$ cat config.mk
export PLATFORM = ihp-sg13g2
export DESIGN_NAME = tdm_demux
export DESIGN_NICKNAME = d
export VERILOG_FILES = /design/src/rtl/tdm_demux.sv
export SDC_FILE = /design/constraint.sdc
export NUM_CORES = 1
export LEC_CHECK = 0
export ABC_AREA = 1
export ABC_CLOCK_PERIOD_IN_PS = 1100
export BUFFER_PORTS_ARGS = -buffer_cell sg13g2_buf_4
export CORE_ASPECT_RATIO = 1.75
export CORE_MARGIN = 18
export CORE_UTILIZATION = 30
export CTS_BUF_LIST = sg13g2_buf_4 sg13g2_buf_8
export CTS_CLUSTER_SIZE = 8
export DETAILED_ROUTE_END_ITERATION = 6
export PLACE_DENSITY = 0.54
export REMOVE_ABC_BUFFERS = 1
export SYNTH_ARGS = -nofsm -noshare
export SYNTH_HDL_FRONTEND = slang
export SYNTH_SLANG_ARGS = --single-unit
$ cat constraint.sdc
create_clock -name clk -period 1.1 [get_ports clk]
set_input_delay 0.165 -clock clk [delete_from_list [all_inputs] [get_ports clk]]
set_output_delay 0.165 -clock clk [all_outputs]
set_load 0.005 [all_outputs]
$ cat src/rtl/tdm_demux.sv
// tdm_demux: time-division demultiplexer.
// One serial stream of WIDTH-bit beats, framed by a start-of-frame marker,
// fans out to NUM_CH channel registers. Beat k of a frame lands in channel k.
// A two-state HUNT/RUN machine tracks frame alignment and flags framing
// violations on sync_err.
//
// Optional feature: define TDM_DEMUX_PARITY_EN to add an even-parity input
// (in_parity) and a parity-error strobe (par_err). A beat whose parity does
// not match is dropped entirely and has no effect on framing.
//
// Handshake: there is no back-pressure. A beat is taken on every rising edge
// where in_valid is high; in_sof and in_data are ignored when in_valid is low.
module tdm_demux #(
    parameter int NUM_CH = 4,
    parameter int WIDTH  = 8
) (
    input  logic                      clk,
    input  logic                      rst,
    input  logic                      in_valid,
    input  logic                      in_sof,
    input  logic [WIDTH-1:0]          in_data,
`ifdef TDM_DEMUX_PARITY_EN
    input  logic                      in_parity,
    output logic                      par_err,
`endif
    output logic [NUM_CH*WIDTH-1:0]   out_data,
    output logic [NUM_CH-1:0]         out_valid,
    output logic                      frame_done,
    output logic                      sync_err,
    output logic                      locked
);

    localparam int SW = (NUM_CH > 1) ? $clog2(NUM_CH) : 1;

    localparam logic [SW-1:0] SLOT_ZERO = '0;
    localparam logic [SW-1:0] SLOT_ONE  = SW'(1);
    localparam logic [SW-1:0] SLOT_LAST = SW'(NUM_CH - 1);

    // Frame-alignment states; locked mirrors RUN directly.
    localparam logic [0:0] ST_HUNT = 1'b0;
    localparam logic [0:0] ST_RUN  = 1'b1;

    logic [0:0]              r_state;
    logic [SW-1:0]           r_slot;
    logic [NUM_CH*WIDTH-1:0] r_out_data;
    logic [NUM_CH-1:0]       r_out_valid;
    logic                    r_frame_done;
    logic                    r_sync_err;
    logic                    r_par_err;

    logic                    w_par_ok;
    logic [NUM_CH-1:0]       w_slot_oh;

`ifdef TDM_DEMUX_PARITY_EN
    // Even parity: in_parity must equal the XOR of all data bits.
    assign w_par_ok = (in_parity == (^in_data));
`else
    assign w_par_ok = 1'b1;
`endif

    // One-hot decode of the current slot, used to select the channel register.
    always_comb begin
        w_slot_oh = '0;
        for (int c = 0; c < NUM_CH; c++) begin
            if (r_slot == SW'(c)) begin
                w_slot_oh[c] = 1'b1;
            end
        end
    end

    // Framing state machine, channel registers and one-cycle strobes.
    always_ff @(posedge clk) begin
        if (rst) begin
            r_state      <= ST_HUNT;
            r_slot       <= SLOT_ZERO;
            r_out_data   <= '0;
            r_out_valid  <= '0;
            r_frame_done <= 1'b0;
            r_sync_err   <= 1'b0;
            r_par_err    <= 1'b0;
        end else begin
            // Strobes default low; only the branch that fires raises one.
            r_out_valid  <= '0;
            r_frame_done <= 1'b0;
            r_sync_err   <= 1'b0;
            r_par_err    <= 1'b0;

            if (in_valid && !w_par_ok) begin
                // Corrupted beat: no write, no framing effect, slot holds.
                r_par_err <= 1'b1;
            end else if (in_valid) begin
                if (r_state == ST_HUNT) begin
                    // Non-SOF beats are discarded quietly while hunting.
                    if (in_sof) begin
                        r_out_data[0 +: WIDTH] <= in_data;
                        r_out_valid[0]         <= 1'b1;
                        r_slot                 <= SLOT_ONE;
                        r_state                <= ST_RUN;
                    end
                end else begin
                    if (in_sof) begin
                        // SOF always restarts at slot 0; an SOF mid-frame
                        // abandons the partial frame and reports it.
                        if (r_slot != SLOT_ZERO) begin
                            r_sync_err <= 1'b1;
                        end
                        r_out_data[0 +: WIDTH] <= in_data;
                        r_out_valid[0]         <= 1'b1;
                        r_slot                 <= SLOT_ONE;
                    end else if (r_slot == SLOT_ZERO) begin
                        // Expected an SOF here: alignment is lost.
                        r_sync_err <= 1'b1;
                        r_state    <= ST_HUNT;
                    end else begin
                        for (int c = 1; c < NUM_CH; c++) begin
                            if (w_slot_oh[c]) begin
                                r_out_data[c*WIDTH +: WIDTH] <= in_data;
                            end
                        end
                        r_out_valid <= w_slot_oh;
                        if (r_slot == SLOT_LAST) begin
                            r_frame_done <= 1'b1;
                            r_slot       <= SLOT_ZERO;
                        end else begin
                            r_slot <= r_slot + SLOT_ONE;
                        end
                    end
                end
            end
        end
    end

    assign out_data   = r_out_data;
    assign out_valid  = r_out_valid;
    assign frame_done = r_frame_done;
    assign sync_err   = r_sync_err;
    assign locked     = (r_state == ST_RUN);
`ifdef TDM_DEMUX_PARITY_EN
    assign par_err    = r_par_err;
`endif

endmodule

$ cat ihp-sg13g2_excerpts/config.mk
# Excerpt of ihp-sg13g2/config.mk
# A value set with ?= is a default, which the design's own settings replace.
export DONT_USE_CELLS += \
sg13g2_lgcp_1 \
sg13g2_sighold \
sg13g2_slgcp_1 \
sg13g2_dfrbp_2
export IO_PLACER_V ?= Metal2
export IO_PLACER_H ?= Metal3
export CORE_MARGIN ?= 17.5
export PLACE_DENSITY ?= 0.65
export MIN_ROUTING_LAYER    ?= Metal2
export MAX_ROUTING_LAYER    ?= Metal5
$ cat ihp-sg13g2_excerpts/tech.lef
# Excerpt of ihp-sg13g2/lef/sg13g2_tech.lef
LAYER Metal1
  TYPE ROUTING ;
  DIRECTION HORIZONTAL ;
  PITCH 0.42 ;
  WIDTH 0.16 ;
END Metal1
LAYER Metal2
  TYPE ROUTING ;
  DIRECTION VERTICAL ;
  PITCH 0.48 ;
  WIDTH 0.20 ;
END Metal2
LAYER Metal3
  TYPE ROUTING ;
  DIRECTION HORIZONTAL ;
  PITCH 0.42 ;
  WIDTH 0.20 ;
END Metal3
LAYER Metal4
  TYPE ROUTING ;
  DIRECTION VERTICAL ;
  PITCH 0.48 ;
  WIDTH 0.20 ;
END Metal4
LAYER Metal5
  TYPE ROUTING ;
  DIRECTION HORIZONTAL ;
  PITCH 0.42 ;
  WIDTH 0.20 ;
END Metal5
# Excerpt of ihp-sg13g2/lef/sg13g2_stdcell.lef
SITE CoreSite
  CLASS CORE ;
  SIZE 0.48 BY 3.78 ;
END CoreSite
$ cat ihp-sg13g2_excerpts/setRC.tcl
# Excerpt of ihp-sg13g2/setRC.tcl
# Resistance in kohm and capacitance in pF, per um of wire. Final timing uses extracted values instead.
set_layer_rc -layer Metal2 -resistance 2.53519E-03 -capacitance 1.69121E-04
set_layer_rc -layer Metal3 -resistance 1.54329E-03 -capacitance 1.82832E-04
set_layer_rc -layer Metal4 -resistance 6.31424E-04 -capacitance 1.66454E-04
set_layer_rc -layer Metal5 -resistance 6.84051E-04 -capacitance 8.57431E-05
set_wire_rc -signal -resistance 2.07259E-03 -capacitance 1.73072E-04
set_wire_rc -clock -resistance 2.48603E-03 -capacitance 1.44812E-04
$ cat ihp-sg13g2_excerpts/cells.lib
/* An excerpt, not the whole library; the values are those that the flow read. Cells: for some kinds
   of gate, the type with the most instances after synthesis of run 1. Some cells of the worst setup
   path after synthesis of run 1 are included. Delay tables are given for some arcs of that path.
   The other tables are samples, cut to their first index points. Everything else is left out. */
/* ihp-sg13g2/lib/sg13g2_stdcell_typ_1p20V_25C.lib */
library (sg13g2_stdcell_typ_1p20V_25C) {
  delay_model : table_lookup;
  capacitive_load_unit (1,pf);
  leakage_power_unit : "1pW";
  time_unit : "1ns";
  voltage_unit : "1V";
  input_threshold_pct_fall : 50;
  input_threshold_pct_rise : 50;
  nom_temperature : 25;
  nom_voltage : 1.2;
  output_threshold_pct_fall : 50;
  output_threshold_pct_rise : 50;
  slew_lower_threshold_pct_fall : 20;
  slew_lower_threshold_pct_rise : 20;
  slew_upper_threshold_pct_fall : 80;
  slew_upper_threshold_pct_rise : 80;
  operating_conditions (sg13g2_stdcell_typ_1p20V_25C) {
    process : 1;
    temperature : 25;
    voltage : 1.2;
  }
  lu_table_template (TIMING_DELAY_7x7ds1) {
    variable_1 : input_net_transition;
    variable_2 : total_output_net_capacitance;
  }
  power_lut_template (passive_POWER_7x1ds1) {
    variable_1 : input_transition_time;
  }
  cell (sg13g2_buf_8) {
    area : 23.5872;
    pin (X) {
      direction : "output";
      function : "A";
      timing () {
        related_pin : "A";
        timing_sense : positive_unate;
        timing_type : combinational;
        cell_rise (TIMING_DELAY_7x7ds1) {
          index_1 ("0.0186, 0.0966, 0.174, 0.3294, 0.6408, 1.263, 2.5074");
          index_2 ("0.001, 0.1872, 0.312, 0.5184, 0.864, 1.44, 2.4");
          values ( \
            "0.0558704, 0.128711, 0.172578, 0.244419, 0.365035, 0.565099, 0.898737", \
            "0.0936785, 0.167695, 0.211413, 0.283443, 0.403843, 0.604508, 0.938082", \
            "0.118276, 0.194256, 0.23788, 0.309986, 0.430223, 0.630608, 0.964049", \
            "0.153844, 0.234287, 0.277558, 0.348997, 0.468887, 0.668695, 1.00243", \
            "0.202884, 0.292883, 0.335451, 0.406911, 0.526009, 0.725633, 1.05896", \
            "0.269509, 0.377137, 0.419155, 0.489546, 0.608051, 0.806617, 1.13888", \
            "0.359444, 0.487487, 0.536873, 0.606497, 0.725066, 0.923544, 1.25452" \
          );
        }
      }
    }
    pin (A) {
      direction : "input";
      capacitance : 0.00856578;
      rise_capacitance : 0.00870885;
      fall_capacitance : 0.00842272;
    }
  }
  cell (sg13g2_dfrbpq_1) {
    area : 48.9888;
    cell_leakage_power : 510.516;
    pin (Q) {
      direction : "output";
      function : "IQ";
      timing () {
        related_pin : "CLK";
        timing_sense : non_unate;
        timing_type : rising_edge;
        cell_rise (TIMING_DELAY_7x7ds1) {
          index_1 ("0.0186, 0.0966, 0.174, 0.3294, 0.6408, 1.263, 2.5074");
          index_2 ("0.001, 0.0234, 0.039, 0.0648, 0.108, 0.18, 0.3");
          values ( \
            "0.156312, 0.221556, 0.264872, 0.336742, 0.456284, 0.655461, 0.98727", \
            "0.193883, 0.259702, 0.303134, 0.374646, 0.494267, 0.693571, 1.02603", \
            "0.219552, 0.28525, 0.328671, 0.400172, 0.519756, 0.718981, 1.05283", \
            "0.258003, 0.323679, 0.367198, 0.438686, 0.558207, 0.75734, 1.0894", \
            "0.313349, 0.378983, 0.422406, 0.494019, 0.613563, 0.812697, 1.14462", \
            "0.389671, 0.455303, 0.498808, 0.570266, 0.689911, 0.889149, 1.22102", \
            "0.492522, 0.55849, 0.601935, 0.673454, 0.793027, 0.992345, 1.32417" \
          );
        }
      }
    }
    pin (CLK) {
      direction : "input";
      capacitance : 0.00276968;
      rise_capacitance : 0.00296935;
      fall_capacitance : 0.00253673;
      internal_power () {
        rise_power (passive_POWER_7x1ds1) {
          index_1 ("0.0186, 0.0966");
          values ( \
            "0.0110468, 0.0106605" \
          );
        }
      }
    }
    pin (D) {
      direction : "input";
      capacitance : 0.00141962;
      rise_capacitance : 0.00140953;
      fall_capacitance : 0.00142972;
    }
    pin (RESET_B) {
      direction : "input";
      capacitance : 0.00508666;
      rise_capacitance : 0.00509659;
      fall_capacitance : 0.00507838;
    }
    ff (IQ,IQN) {
      clear : "RESET_B'";
      clocked_on : "CLK";
      next_state : "D";
    }
  }
  cell (sg13g2_inv_1) {
    area : 5.4432;
    cell_leakage_power : 63.0032;
    pin (Y) {
      direction : "output";
      function : "!(A)";
    }
    pin (A) {
      direction : "input";
      capacitance : 0.00286745;
      rise_capacitance : 0.0029192;
      fall_capacitance : 0.00281571;
    }
  }
  cell (sg13g2_nand2_1) {
    area : 7.2576;
    cell_leakage_power : 81.2456;
    pin (Y) {
      direction : "output";
      function : "!(A*B)";
    }
    pin (A) {
      direction : "input";
      capacitance : 0.00288593;
      rise_capacitance : 0.00292764;
      fall_capacitance : 0.00284422;
    }
    pin (B) {
      direction : "input";
      capacitance : 0.00297812;
      rise_capacitance : 0.00309603;
      fall_capacitance : 0.0028602;
    }
  }
  cell (sg13g2_nand2_2) {
    area : 10.8864;
    pin (Y) {
      direction : "output";
      function : "!(A*B)";
      timing () {
        related_pin : "A";
        timing_sense : negative_unate;
        timing_type : combinational;
        cell_fall (TIMING_DELAY_7x7ds1) {
          index_1 ("0.0186, 0.0966, 0.174, 0.3294, 0.6408, 1.263, 2.5074");
          index_2 ("0.001, 0.0468, 0.078, 0.1296, 0.216, 0.36, 0.6");
          values ( \
            "0.027759, 0.128487, 0.194985, 0.3049, 0.488909, 0.795165, 1.30555", \
            "0.0486642, 0.169885, 0.237191, 0.347275, 0.531201, 0.837848, 1.34838", \
            "0.0604594, 0.205843, 0.277278, 0.388975, 0.572965, 0.879277, 1.39052", \
            "0.0763355, 0.262417, 0.345925, 0.467489, 0.655471, 0.962134, 1.4726", \
            "0.099341, 0.346731, 0.452737, 0.598365, 0.809961, 1.12933, 1.64114", \
            "0.131764, 0.467953, 0.607116, 0.796369, 1.05556, 1.42464, 1.97195", \
            "0.178595, 0.631576, 0.82412, 1.07624, 1.41814, 1.88283, 2.53313" \
          );
        }
      }
    }
    pin (A) {
      direction : "input";
      capacitance : 0.00559162;
      rise_capacitance : 0.00568422;
      fall_capacitance : 0.00549903;
    }
    pin (B) {
      direction : "input";
      capacitance : 0.00571313;
      rise_capacitance : 0.00595231;
      fall_capacitance : 0.00547395;
    }
  }
}
[Cells and area after synthesis of run 1, for the excerpt's cell types]
Instances and area
  nand2_1: number 53, total area 384.7 um^2
  dfrbpq_1: number 40, total area 1959.6 um^2
  inv_1: number 32, total area 174.2 um^2
  buf_8: number 2, total area 47.2 um^2
  nand2_2: number 2, total area 21.8 um^2
  other types (16): number 98, total area 914.5 um^2
  total: number 227, total area 3501.8 um^2

[Cell delays on the worst setup path before layout of run 1]
OpenSTA, ideal clock, no wires.
Start of the path
  path type: register to register
  launch clock arrival: 0.0000 ns
Arcs
  dfrbpq_1: arc CLK->Q, transitions rise->rise, input transition 0.0000 ns, fanout 7, load 0.0214 pF, arc delay 0.2065 ns, output arrival 0.2065 ns
  nand3_1: arc B->Y, transitions rise->fall, input transition 0.0953 ns, fanout 2, load 0.0083 pF, arc delay 0.1254 ns, output arrival 0.3319 ns
  nor3_2: arc C->Y, transitions fall->rise, input transition 0.0979 ns, fanout 8, load 0.0292 pF, arc delay 0.2013 ns, output arrival 0.5332 ns
  buf_8: arc A->X, transitions rise->rise, input transition 0.2201 ns, fanout 10, load 0.0322 pF, arc delay 0.1418 ns, output arrival 0.6750 ns
  nand2_2: arc A->Y, transitions rise->fall, input transition 0.0384 ns, fanout 1, load 0.0055 pF, arc delay 0.0435 ns, output arrival 0.7185 ns
  nand2_2: arc A->Y, transitions fall->rise, input transition 0.0336 ns, fanout 1, load 0.0058 pF, arc delay 0.0314 ns, output arrival 0.7498 ns
  nor2_2: arc B->Y, transitions rise->fall, input transition 0.0270 ns, fanout 1, load 0.0014 pF, arc delay 0.0224 ns, output arrival 0.7722 ns
End of the path
  arrival: 0.7722 ns
  required time: 0.9812 ns
  slack: 0.2090 ns

==> results of run 1 <==
timing repair:
action,CTS,global route
hold endpoints to repair,0,0
gates resized for setup,0,3
endpoints found under the setup margin,0,9
per-stage QoR:
| stage | instance area, µm² | power [mW] | util [%] |
|---|---|---|---|
| 2_1_floorplan | 3660 | 2.11 | - |
| 3_3_place_gp | 4530 | 2.21 | 39.9 |
| 3_5_place_dp | 4530 | 2.21 | 39.9 |
| 4_1_cts | 4740 | 3.19 | 41.8 |
| 5_1_grt | 4750 | 3.27 | 41.8 |
| 6_report | 4750 | 3.16 | 41.8 |
how the worst max path moves through the flow:
stage                   start      endpoint  depth (start not counted)
finish                 locked   out_data[9]                          6
floorplan           r_slot[0]  out_data[10]                          5
CTS                    locked  out_data[18]                          7
global placement       locked  out_data[29]                          7
detailed placement     locked  out_data[18]                          7
global route        r_slot[0]     r_slot[1]                          6
kinds of logic (layout without fill, tap and decap cells):
logic type / Yosys count / in the layout / synth area share (%)
xor gates and xnor gates: 1 / 1 / 0.415
AOI/OAI and AO/OA: 19 / 19 / 4.92
other: 1 / 40 / 0.207
DFF: 40 / 40 / 56.0
buffers and inverters: 45 / 111 / 8.96
and+or+nand+nor: 121 / 121 / 29.5
synthesized netlist by cell type:
| master | number | area, µm² |
|---|---|---|
| sg13g2_a21oi_1 | 10 | 90.7 |
| sg13g2_and2_1 | 1 | 9.07 |
| sg13g2_buf_1 | 5 | 36.3 |
| sg13g2_buf_2 | 5 | 45.4 |
| sg13g2_buf_8 | 2 | 47.2 |
| sg13g2_dfrbpq_1 | 40 | 1960 |
| sg13g2_inv_1 | 32 | 174 |
| sg13g2_inv_4 | 1 | 10.9 |
| sg13g2_nand2_1 | 53 | 385 |
| sg13g2_nand2_2 | 2 | 21.8 |
| sg13g2_nand3_1 | 1 | 9.07 |
| sg13g2_nand4_1 | 18 | 196 |
| sg13g2_nor2_1 | 16 | 116 |
| sg13g2_nor2_2 | 9 | 98.0 |
| sg13g2_nor2b_1 | 18 | 163 |
| sg13g2_nor3_1 | 1 | 9.07 |
| sg13g2_nor3_2 | 1 | 16.3 |
| sg13g2_nor4_1 | 1 | 10.9 |
| sg13g2_o21ai_1 | 9 | 81.6 |
| sg13g2_tiehi | 1 | 7.26 |
| sg13g2_xnor2_1 | 1 | 14.5 |
worst max-delay path, stage by stage, from the launching register on:
cell	delay (ps)
sg13g2_dfrbpq_1	240
sg13g2_nand3_1	150
sg13g2_nor3_2	140
sg13g2_buf_1	190
sg13g2_nand2_1	80
sg13g2_nand2_1	50
sg13g2_nor2_2	30
registers in the layout, summed over array words and instances, names as in the netlist:
name / count
sync_err: 1
out_data: 32
locked: 1
r_slot: 2
out_valid: 4
cell type report:
| class | instances | area [µm²] |
|---|---|---|
| tie | 40 | 290 |
| clock buffer | 9 | 212 |
| multi-input combinational | 141 | 1220 |
| inverter | 33 | 185 |
| fill | 726 | 6600 |
| sequential | 40 | 1960 |
| timing repair buffer | 69 | 878 |
metal layers:
layer	track usage [%]	up-vias	wire length [µm]
Metal5	0	-	0
Metal4	0	0	165
Metal3	6.79	22	2760
Metal2	14.6	686	4250
Metal1	-	918	-
power by group through the flow:
stage / clock, mW / combinational [mW] / sequential, mW
after global routing: 1.06 / 0.191 / 2.02
after detailed placement: 0 / 0.170 / 2.04
final: 0.972 / 0.168 / 2.02
after global placement: 0 / 0.170 / 2.04
after CTS: 1.00 / 0.170 / 2.02
after floorplan: 0 / 0.0720 / 2.03
==> run summary, run 1 <==
The run finished with clean final reports. Clock latency reported for the late side of the worst-skew pair: 170 ps. The largest fanout on the critical path was 8; the worst reg-to-reg setup slack was 100 ps. The layout overhead on the synthesized area is 35.5%, and the overall global routing resource usage is 5.08%.

Instance count after placement with tap cells included: 323. The number of hold buffers added after CTS was 0. The run gives 0 as the max-fanout violation count. Clock tree synthesis selected as its root buffer the cell sg13g2_buf_8. The final count of hold timing violations was 0. In this run the count of I/O pins placed on the die edge is 51. The clock passes through at most 2 buffers.

The first detailed-routing pass ran for 4 iterations. The logs give 63.9% for the sequential power share and 227 for the cell count after synthesis. In this run, the clock network consumes 30.8% of the power. The worst setup path is launched from a flop.

In the post-route analysis, the smallest setup slack over all paths is 95.6 ps. The tool flagged a number of max-cap violations equal to 0. In this run the worst hold path is classified as input pin to flop. Setup repair after global routing left no endpoint under its margin.

The nature of the critical path endpoint was a flop. The initial antenna violation count is 0, and the number of vias after detailed routing is 1,626. After legalization and detailed placement, the total HPWL measured 5.85 mm. The starting DRC count in detailed routing was 54. STA puts the critical path data required time at 1160 ps.

The run gives 7.62 mV as the worst supply voltage drop on vdd. The most common library cell in the layout ignoring fill and taps is sg13g2_nand2_1. The via density per instance was 4.90; the highest clock rate was 996 MHz. After floorplanning, the core was divided into 37 placement rows. The number of clock buffers added by TritonCTS is 9. The die is 179 µm tall.

Measured along the x axis, the die boundary spans 118 µm. Of the synthesized area, sequential elements account for 56.0%. Unique cell type count in the Yosys netlist: 21.

The normalized max-slew margin was 89.3%; the share of post-route cells with drive strength above 1 was 23.2%. Number of nets in the layout: 346. The post-detailed-route count of antenna-violating nets was 0.

Dividing total power by cell area gives a power density of 666 nW/µm². Combinational logic burns 5.3% of the power. The logs give 153 ps for the smallest hold slack and 11,300 µm² for the core footprint.

The worst register-to-register path has a depth of 6. Setup violations remaining at the end of the flow were counted as 0. Clock-pin slew was measured on the worst setup and hold paths at 30 ps. The first global-routing pass estimated 11.1 mm of wire.

At the pin with the least slew margin, the transition time is 268 ps. The number of buffers inserted by port buffering is 50, and the die area is 21,100 µm². The logs give 1,668 for the number of global-route vias before repair and 3500 µm² for the area of the mapped netlist.

The final max-slew violation count is 0, and the weighted congestion at the end of routability-driven global placement is 0.484. The logs give 3.61 ps for the clock tree skew after final layout and 87.7 ps for the worst slack at placement. The run gives 30.9% as the starting density of the core. The switching part of the total power is 15.4%. TritonCTS built the clock tree. Tap insertion was completed with 0 tapcells. The run gives 40 as the total number of clock tree sinks. Data on the critical path arrives at its endpoint at 1060 ps.

After the flow finishes, the layout carries non-filler instances totaling 332. Entering global routing, the biggest net connects 9 pins. For this design the static power due to leakage is 436 nW. The switching power total came out at 0.486 mW. The library cells used most frequently in the layout, excluding fill and tap cells, are sg13g2_nand2_1, sg13g2_buf_4, sg13g2_dfrbpq_1, sg13g2_tiehi, sg13g2_inv_1.

In the routed design, unresolved DRC markers number 0. The internal power of the cells totals 2.67 mW. Counting instances, the worst hold path has a depth of 2.

The worst hold path startpoint was rst. The clock period minus final worst setup slack works out to 1000 ps. The run gives 0 ps as the total negative slack for setup checks. The worst register-to-register path ends at out_data[9].

The run gives 1 as the count of warnings emitted by yosys. The launching point of the worst reg2reg path is locked. The average wire per cell in the routed design works out to 21.6 µm. The setup path with the least slack is of type flop to flop. The flip-flop and latch count after synthesis was 40. The tools report the total global routing overflow as 0. The tools report the end of the worst hold path as locked. Post-CTS timing repair inserted 0 buffers for setup.

Dividing the final minimum period by the clock period gives 91.3%. After detailed routing, the total wire length is 7.18 mm. The average instance in the mapped netlist occupies 15.4 µm². The H-tree depth reported by CTS is 3, and the total inserted antenna cells is 0.
Note: power is estimated with default switching activity, not from simulation.
==> run 2, diff against run 1 <==
Settings changed: ABC_AREA 1 to unset, PLACE_DENSITY 0.54 to 0.55.
==> run 2 against run 1 <==
Against the previous run:
- synthesized cell count fell by 30%
- highest routed layer unchanged
- design area fell by 7.5%
- critical endpoint is now out_data[20]
- sequential share of layout area rose by 3.3 points
==> run summary, run 2 <==
The H-tree depth reported by CTS was 3 (unchanged). The reported leakage power was 387 nW (-11%); the power per cell area was 626 nW/µm² (-5.9%). For the final non-filler cell total, the log shows 263 (-21%).

Count of warnings emitted by yosys: 1 (unchanged). The Metal3 track utilization from global routing was 7.00% (+0.21 points). For the part of the total power dissipated in combinational logic, the log shows 4.9% (-0.4 points).

The placed cell area is 4260 µm² (-5.9%). Switching part of the total power: 14.5% (-0.87 points). The smallest hold slack is 110 ps (-43.4 ps), and the sequential power share is 72.6% (+8.7 points). The width of the die came out at 114 µm (-2.9%). For the worst supply voltage drop on vdd, the log shows 4.00 mV (-48%). The fraction of the core area covered by cells at the end of the flow is 42.7% (+0.84 points).

The HPWL reported at the end of detailed placement is 5.05 mm (-14%), and the number of I/O pins is 51 (unchanged). The critical path required time was 1210 ps (+50 ps). Pin count of the biggest net entering global routing: 9 (unchanged).

In the layout the commonest cells are sg13g2_buf_4, sg13g2_dfrbpq_1, sg13g2_tiehi. The critical path depth was 4 (-2). The flow ran to the end, and the final reports show no timing, DRC or antenna violations.

The run gives 61.0% (+5.0 points) as the share of the yosys chip area belonging to registers. The clock-pin slew on the worst setup and hold paths is 40 ps (about the same), and the total global routing overflow is 0 (unchanged). The starting DRC count in detailed routing is 33 (-39%).

The run gives 978 MHz (-1.7%) as the highest clock rate. The count of filler cells inserted in the layout is 662 (-8.8%). Metal2 capacity usage during global routing: 12.8% (-1.9 points).

The worst hold-check path type is input pin to flop. Setup repair after global routing left no endpoint under its margin. The commonest cells after synthesis are sg13g2_dfrbpq_1, sg13g2_nor2b_1, sg13g2_mux2_1. The number of buffers inserted by port buffering was 50 (unchanged). The cell with the biggest individual delay on the critical path is sg13g2_dfrbpq_1.

The final max-slew violation count was 0 (unchanged); the unique cell type count in the Yosys netlist was 18 (-14%). TritonCTS built the clock tree. By startpoint and endpoint, the worst setup path is classified as flop to flop. The largest stage delay on the critical path was 240 ps (about the same); the max-cap violation count was 0 (unchanged). The run gives 22.4% (-8.4 points) as the clock power share. The worst-case reg-to-reg path depth works out to 4 (-2). The tools report the total number of tap cells as 0 (unchanged). Number of nets in the layout: 277 (-20%). For the die area, the log shows 19,800 µm² (-6.2%).

Total of endpoints with negative setup slack in the final report: 0 (unchanged). The portion of synthesized cell area occupied by the leading cell type was 61.0% (+5.0 points). The number of instances resized during post-cts repair was 0 (unchanged). Leaving out fill and tap cells, the most frequent cell in the layout is sg13g2_buf_4. The overall global routing resource usage is 4.83% (-0.25 points), and the initial antenna violation count is 0 (unchanged).

The critical path goes through nand3b_1 > nand2b_1 > buf_1 > mux2_1. Normalized max-slew margin: 89.8% (+0.51 points). The run gives 1,287 (-21%) as the number of vias after detailed routing. Worst slack at placement: 93.7 ps (+6.04 ps). For the first-pass GRT wire length, the log shows 9.86 mm (-11%). The tools report the core footprint as 10,300 µm² (-9.3%).

In this design, the largest share of critical-path delay is due to simple AND/OR/NAND/NOR gates. The clock period minus final worst setup slack is 1020 ps (+17.8 ps), and the deepest clock path buffer count is 2 (unchanged). The clock tree skew after final layout is 3.07 ps (-0.542 ps).

The number of flip-flops under the largest register name came out at 32 (unchanged). The Metal4 routing resource usage after global routing is 0% (unchanged). The cell count after synthesis was 158 (-30%); the starting density of the core was 31.2% (+0.37 points). The tools report the weighted congestion at the end of routability-driven global placement as 0.478 (-1.2%). Buffer type at the clock tree root: sg13g2_buf_4. The total number of clock tree sinks is 40 (unchanged). The via density per instance works out to 4.89 (about the same). The overall power of the completed layout came out at 2.75 mW (-13%). The run gives 1130 ps (+70 ps) as the data arrival time at the worst-slack endpoint.

Number of placement rows: 35 (-5.4%). The average wire per cell in the routed design is 24.2 µm (+12%), and the area of the mapped netlist is 3210 µm² (-8.2%). The tools report the internal power component as 2.35 mW (-12%).

The instance count after placement with tap cells included is 254 (-21%), and the max-fanout violation count is 0 (unchanged). The post-detailed-route count of antenna-violating nets is 0 (unchanged), and the final wirelength is 6.36 mm (-11%). For this run, the leading register cell type out of synthesis is sg13g2_dfrbpq_1.

For the worst path setup slack after routing, the log shows 77.8 ps (-17.8 ps). The mean instance size in the synthesized netlist was 20.3 µm² (+32%). By area the synthesized netlist is led by sg13g2_dfrbpq_1, sg13g2_mux2_1, sg13g2_nor2b_1. The switching power total was 0.399 mW (-18%); the chip height was 173 µm (-3.4%). The synthesized design spends more area on one cell type than any other, namely sg13g2_dfrbpq_1. The final non-filler cell area is 4390 µm² (-7.5%), and the flip-flop and latch count after synthesis is 40 (unchanged). The buffering stage count on the worst path with inverters included was 1 (unchanged); the number of global-route vias before repair was 1,415 (-15%). The total negative slack for setup checks is 0 ps (unchanged), and the number of buffers inserted by post-CTS setup repair is 0 (unchanged). The number of buffers inserted during clock tree synthesis is 9 (unchanged).

The layout overhead on the synthesized area is 36.6%. The clock latency reported for the late side of the worst-skew pair is 220 ps (+50 ps), and the slew at the pin closest to its max-slew limit is 255 ps (-12.9 ps). The share of post-route cells with drive strength above 1 was 23.2% (about the same).

The largest fanout on the critical path was 6 (-2); the hold buffer count at cts was 0 (unchanged). For the total inserted antenna cells, the log shows 0 (unchanged). The layer carrying the most global-route usage was Metal2. The tools report the final count of hold timing violations as 0 (unchanged).

Nature of the critical path endpoint: a flop. The run gives 0 (unchanged) as the DRC violations left. The number of cells on the worst hold path came out at 3 (+1). The detailed-router iteration count before antenna repair was 4 (unchanged). STA classifies the critical path startpoint as a flop. By instance count, the leading cell after synthesis is sg13g2_dfrbpq_1.

The final period utilization is 92.9% (+1.6 points).
-- run 2: cell types whose count changed after synthesis, sizes merged, moves of 3 or more --
cell and change:
nand4 -18, inv -32, nor2b +16, nand2b +3
nand2 -36, o21ai -6, mux2 +24, nor2 -21
-- run 2: worst register-to-register path, stage by stage, from the launching register on --
cell,delay [ps]
sg13g2_dfrbpq_1,240
sg13g2_nand3b_1,200
sg13g2_nand2b_1,130
sg13g2_buf_1,170
sg13g2_mux2_1,170
-- run 2: final timing paths --
kind	end	slack (ps)	from
setup / recovery	out_data[20]	80	locked
hold / removal	out_data[6]	110	in_data[6]
setup reg to reg	out_data[20]	80	locked
hold reg to reg	out_data[0]	300	out_data[0]
-- run 2: power by group through the flow --
stage	Sequential, mW	Combinational (mW)	Clock, mW
2_1_floorplan	2.02	0.0518	0
3_3_place_gp	2.02	0.136	0
3_5_place_dp	2.02	0.137	0
4_1_cts	2.00	0.138	0.644
5_1_grt	2.00	0.155	0.695
6_report	2.00	0.136	0.617
-- run 2: kinds of logic (layout without fill, tap and decap cells) --
| logic type | Yosys count | after routing | share of synthesized area [%] |
|---|---|---|---|
| AND/OR/NAND/NOR | 66 | 66 | 17.7 |
| flip-flops | 40 | 40 | 61.0 |
| multiplexers | 24 | 24 | 13.6 |
| AO/OA/AOI/OAI | 15 | 15 | 4.23 |
| buffers and inverters | 11 | 77 | 2.88 |
| other | 1 | 40 | 0.226 |
| XOR/XNOR | 1 | 1 | 0.452 |
-- run 2: per-layer routing --
metal,routed length [µm],vias to the layer above
Metal5,0,-
Metal4,85,0
Metal3,2560,19
Metal2,3720,549
Metal1,-,719
-- run 2: final cells by class --
| cell class | instances | area (µm²) | area share [%] |
|---|---|---|---|
| Clock buffer | 9 | 131 | 2.98 |
| Inverter | 1 | 5.44 | 0.124 |
| Multi-Input combinational cell | 106 | 1150 | 26.3 |
| Sequential cell | 40 | 1960 | 44.6 |
| Tie cell | 40 | 290 | 6.61 |
| Timing Repair Buffer | 67 | 851 | 19.4 |
==> run 3, diff against run 2 <==
--- a/config.mk
+++ b/config.mk
@@ -10,3 +10,3 @@
 export CORE_ASPECT_RATIO = 1.75
-export CORE_MARGIN = 18
+export CORE_MARGIN = 22
 export CORE_UTILIZATION = 30
==> constraint.sdc (replaced) <==
create_clock -name clk -period 1.1 [get_ports clk]
set_input_delay 0.055 -clock clk [delete_from_list [all_inputs] [get_ports clk]]
set_output_delay 0.055 -clock clk [all_outputs]
set_load 0.005 [all_outputs]
==> run 3 against run 2 <==
Against the previous run:
- worst hold slack got worse by 84 ps
- via count rose by 1.2%
- clock skew rose by 2.2 ps
- critical path depth fell by 1
- design area rose by 3.5%
- combinational power rose by 18%
- worst setup slack improved by 78 ps
- wire length rose by 6.6%
- critical endpoint is now out_data[27]
- largest cell class unchanged
- highest routed layer unchanged
==> run summary, run 3 (synthesis gave the netlist of run 2 again) <==
The flow ran to the end, and the final reports show no timing, DRC or antenna violations. Highest signal layer in the routed design: Metal4. For the worst supply voltage drop on vdd, the log shows 5.07 mV (+27%). The tools report the total negative slack for setup checks as 0 ps (unchanged). The buffer type at the clock tree root was sg13g2_buf_4. For the final non-filler cell area, the log shows 4550 µm² (+3.5%). The run gives 230 ps (about the same) as the clock latency reported for the late side of the worst-skew pair. The run gives 0 (unchanged) as the post-detailed-route count of antenna-violating nets. For the weighted congestion at the end of routability-driven global placement, the log shows 0.488 (+2.2%). Leaving out fill and tap cells, the most frequent cell in the layout is sg13g2_buf_4.

The number of instances resized during post-cts repair is 0 (unchanged), and the DRC violations left is 0 (unchanged). The largest fanout on the critical path is 8 (+2), and the total global routing overflow is 0 (unchanged). The worst setup path is launched from a flop.

Number of buffers inserted during clock tree synthesis: 9 (unchanged). The number of I/O pins was 51 (unchanged). The number of placement rows is 36 (+2.9%), and the number of vias after detailed routing is 1,302 (+1.2%). The final period utilization was 85.9% (-7.1 points); the number of buffers inserted by port buffering was 50 (unchanged). The first-pass GRT wire length was 10.0 mm (+1.8%); the clock period minus final worst setup slack was 944 ps (-77.8 ps).

The tools report the highest clock rate as 1060 MHz (+8.2%). The via density per instance was 4.79 (-2.2%); the die area was 22,100 µm² (+12%). The max-cap violation count is 0 (unchanged). Category of the most critical setup path: flop to flop. The tools report the worst path setup slack after routing as 156 ps (+77.8 ps). The final max-slew violation count was 0 (unchanged). The worst hold-check path type was input pin to flop. Width of the die: 122 µm (+7.0%). The Metal4 wire length was 19 µm (-78%).

TritonCTS built the clock tree. The deepest clock path buffer count is 2 (unchanged), and the data arrival time at the worst-slack endpoint is 1050 ps (-80 ps). The run gives 6.78 mm (+6.6%) as the final wirelength. The Metal2 layer wirelength in the final routing was 4.23 mm (+14%); the clock tree skew after final layout was 5.23 ps (+2.17 ps). The slew at the pin closest to its max-slew limit is 253 ps (-2.34 ps). In the layout the commonest cells are sg13g2_buf_4, sg13g2_dfrbpq_1, sg13g2_tiehi.

The overall power of the completed layout came out at 2.77 mW (+0.86%). Total number of tap cells: 0 (unchanged). For the starting DRC count in detailed routing, the log shows 99 (+200%). The HPWL reported at the end of detailed placement was 5.46 mm (+8.0%); the number of global-route vias before repair was 1,425 (+0.71%).

The count of filler cells inserted in the layout is 667 (+0.76%). The detailed-router iteration count before antenna repair came out at 4 (unchanged). STA classifies the critical path endpoint as a flop.

The reported leakage power was 400 nW (+3.4%). The average wire per cell in the routed design is 24.9 µm (+3.1%). The power per cell area was 610 nW/µm² (-2.6%); the normalized max-slew margin was 89.9% (+0.093 points). The share of post-route cells with drive strength above 1 was 22.8% (-0.40 points); the total number of clock tree sinks was 40 (unchanged).

The starting density of the core was 30.4% (-0.87 points). The core footprint is 10,600 µm² (+2.9%), and the final non-filler cell total is 272 (+3.4%). The total of endpoints with negative setup slack in the final report is 0 (unchanged), and the clock-pin slew on the worst setup and hold paths is 40 ps (about the same). Critical path required time: 1210 ps (about the same). Initial antenna violation count: 0 (unchanged). The chip height works out to 181 µm (+4.6%). The number of flip-flops under the largest register name is 32 (unchanged). The logs give 286 (+3.2%) for the number of nets in the layout and 4.50% (-0.32 points) for the overall global routing resource usage. The layout overhead on the synthesized area is 41.4%, and the H-tree depth reported by CTS is 3 (unchanged).

Setup repair after global routing left no endpoint under its margin. The worst slack at placement came out at 151 ps (+57.2 ps). The instance count after placement with tap cells included is 254 (unchanged). The placed cell area was 4270 µm² (+0.17%); the pin count of the biggest net entering global routing was 9 (unchanged). The max-fanout violation count was 0 (unchanged). The length of routed Metal3 wiring was 2.53 mm (-1.0%).

The final count of hold timing violations was 0 (unchanged); the total inserted antenna cells was 0 (unchanged).
-- run 3: changes by cell type in the layout (fill, tap and decap cells not counted), sizes merged --
cell         before  now
dlygate4sd3       0    9
-- run 3: layer usage --
metal / up-vias / global-route usage (%)
Metal1: 748 / -
Metal2: 552 / 12.8
Metal3: 2 / 5.89
Metal4: 0 / 0
Metal5: - / 0
-- run 3: final cells by class --
type	instances	area [µm²]	share of cell area [%]
multi-input cells	106	1150	25.4
tie cells	40	290	6.39
repair buffers	76	1010	22.1
flip-flops and latches	40	1960	43.1
clock buffers	9	131	2.87
inverters	1	5.44	0.120
-- run 3: path summary, 6_finish.rpt --
| path | depth (start not counted) | end | slack [ps] | from |
|---|---|---|---|---|
| min | 3 | sync_err | 30 | in_valid |
| min reg2reg | 2 | out_data[1] | 300 | out_data[1] |
| max reg2reg | 3 | out_data[27] | 160 | locked |
| max | 3 | out_data[27] | 160 | locked |
-- run 3: report_power, final --
| group | switching (mW) | internal (mW) |
|---|---|---|
| Combinational | 0.0784 | 0.0815 |
| Sequential | 0.00838 | 1.99 |
| Clock | 0.317 | 0.300 |
| Total | 0.404 | 2.37 |
-- run 3: per-stage QoR --
stage | util, % | hold WS, ps
after global routing | 43.0 | 3.99
after CTS | 43.0 | 16.8
after global placement | 40.3 | 229
final | 43.0 | 25.6
after floorplan | - | 108
after detailed placement | 40.3 | 231
-- run 3: what timing repair did --
action,4_1_cts,5_1_grt
hold buffers,9,0
setup buffers,0,0
endpoints found under the setup margin,0,0
endpoints found under the hold margin,9,0
-- run 3: critical path, cell delays in order, from the launching register on --
cell,delay [ps]
sg13g2_dfrbpq_1,190
sg13g2_nand3b_1,160
sg13g2_nor2_2,260
sg13g2_mux2_1,220
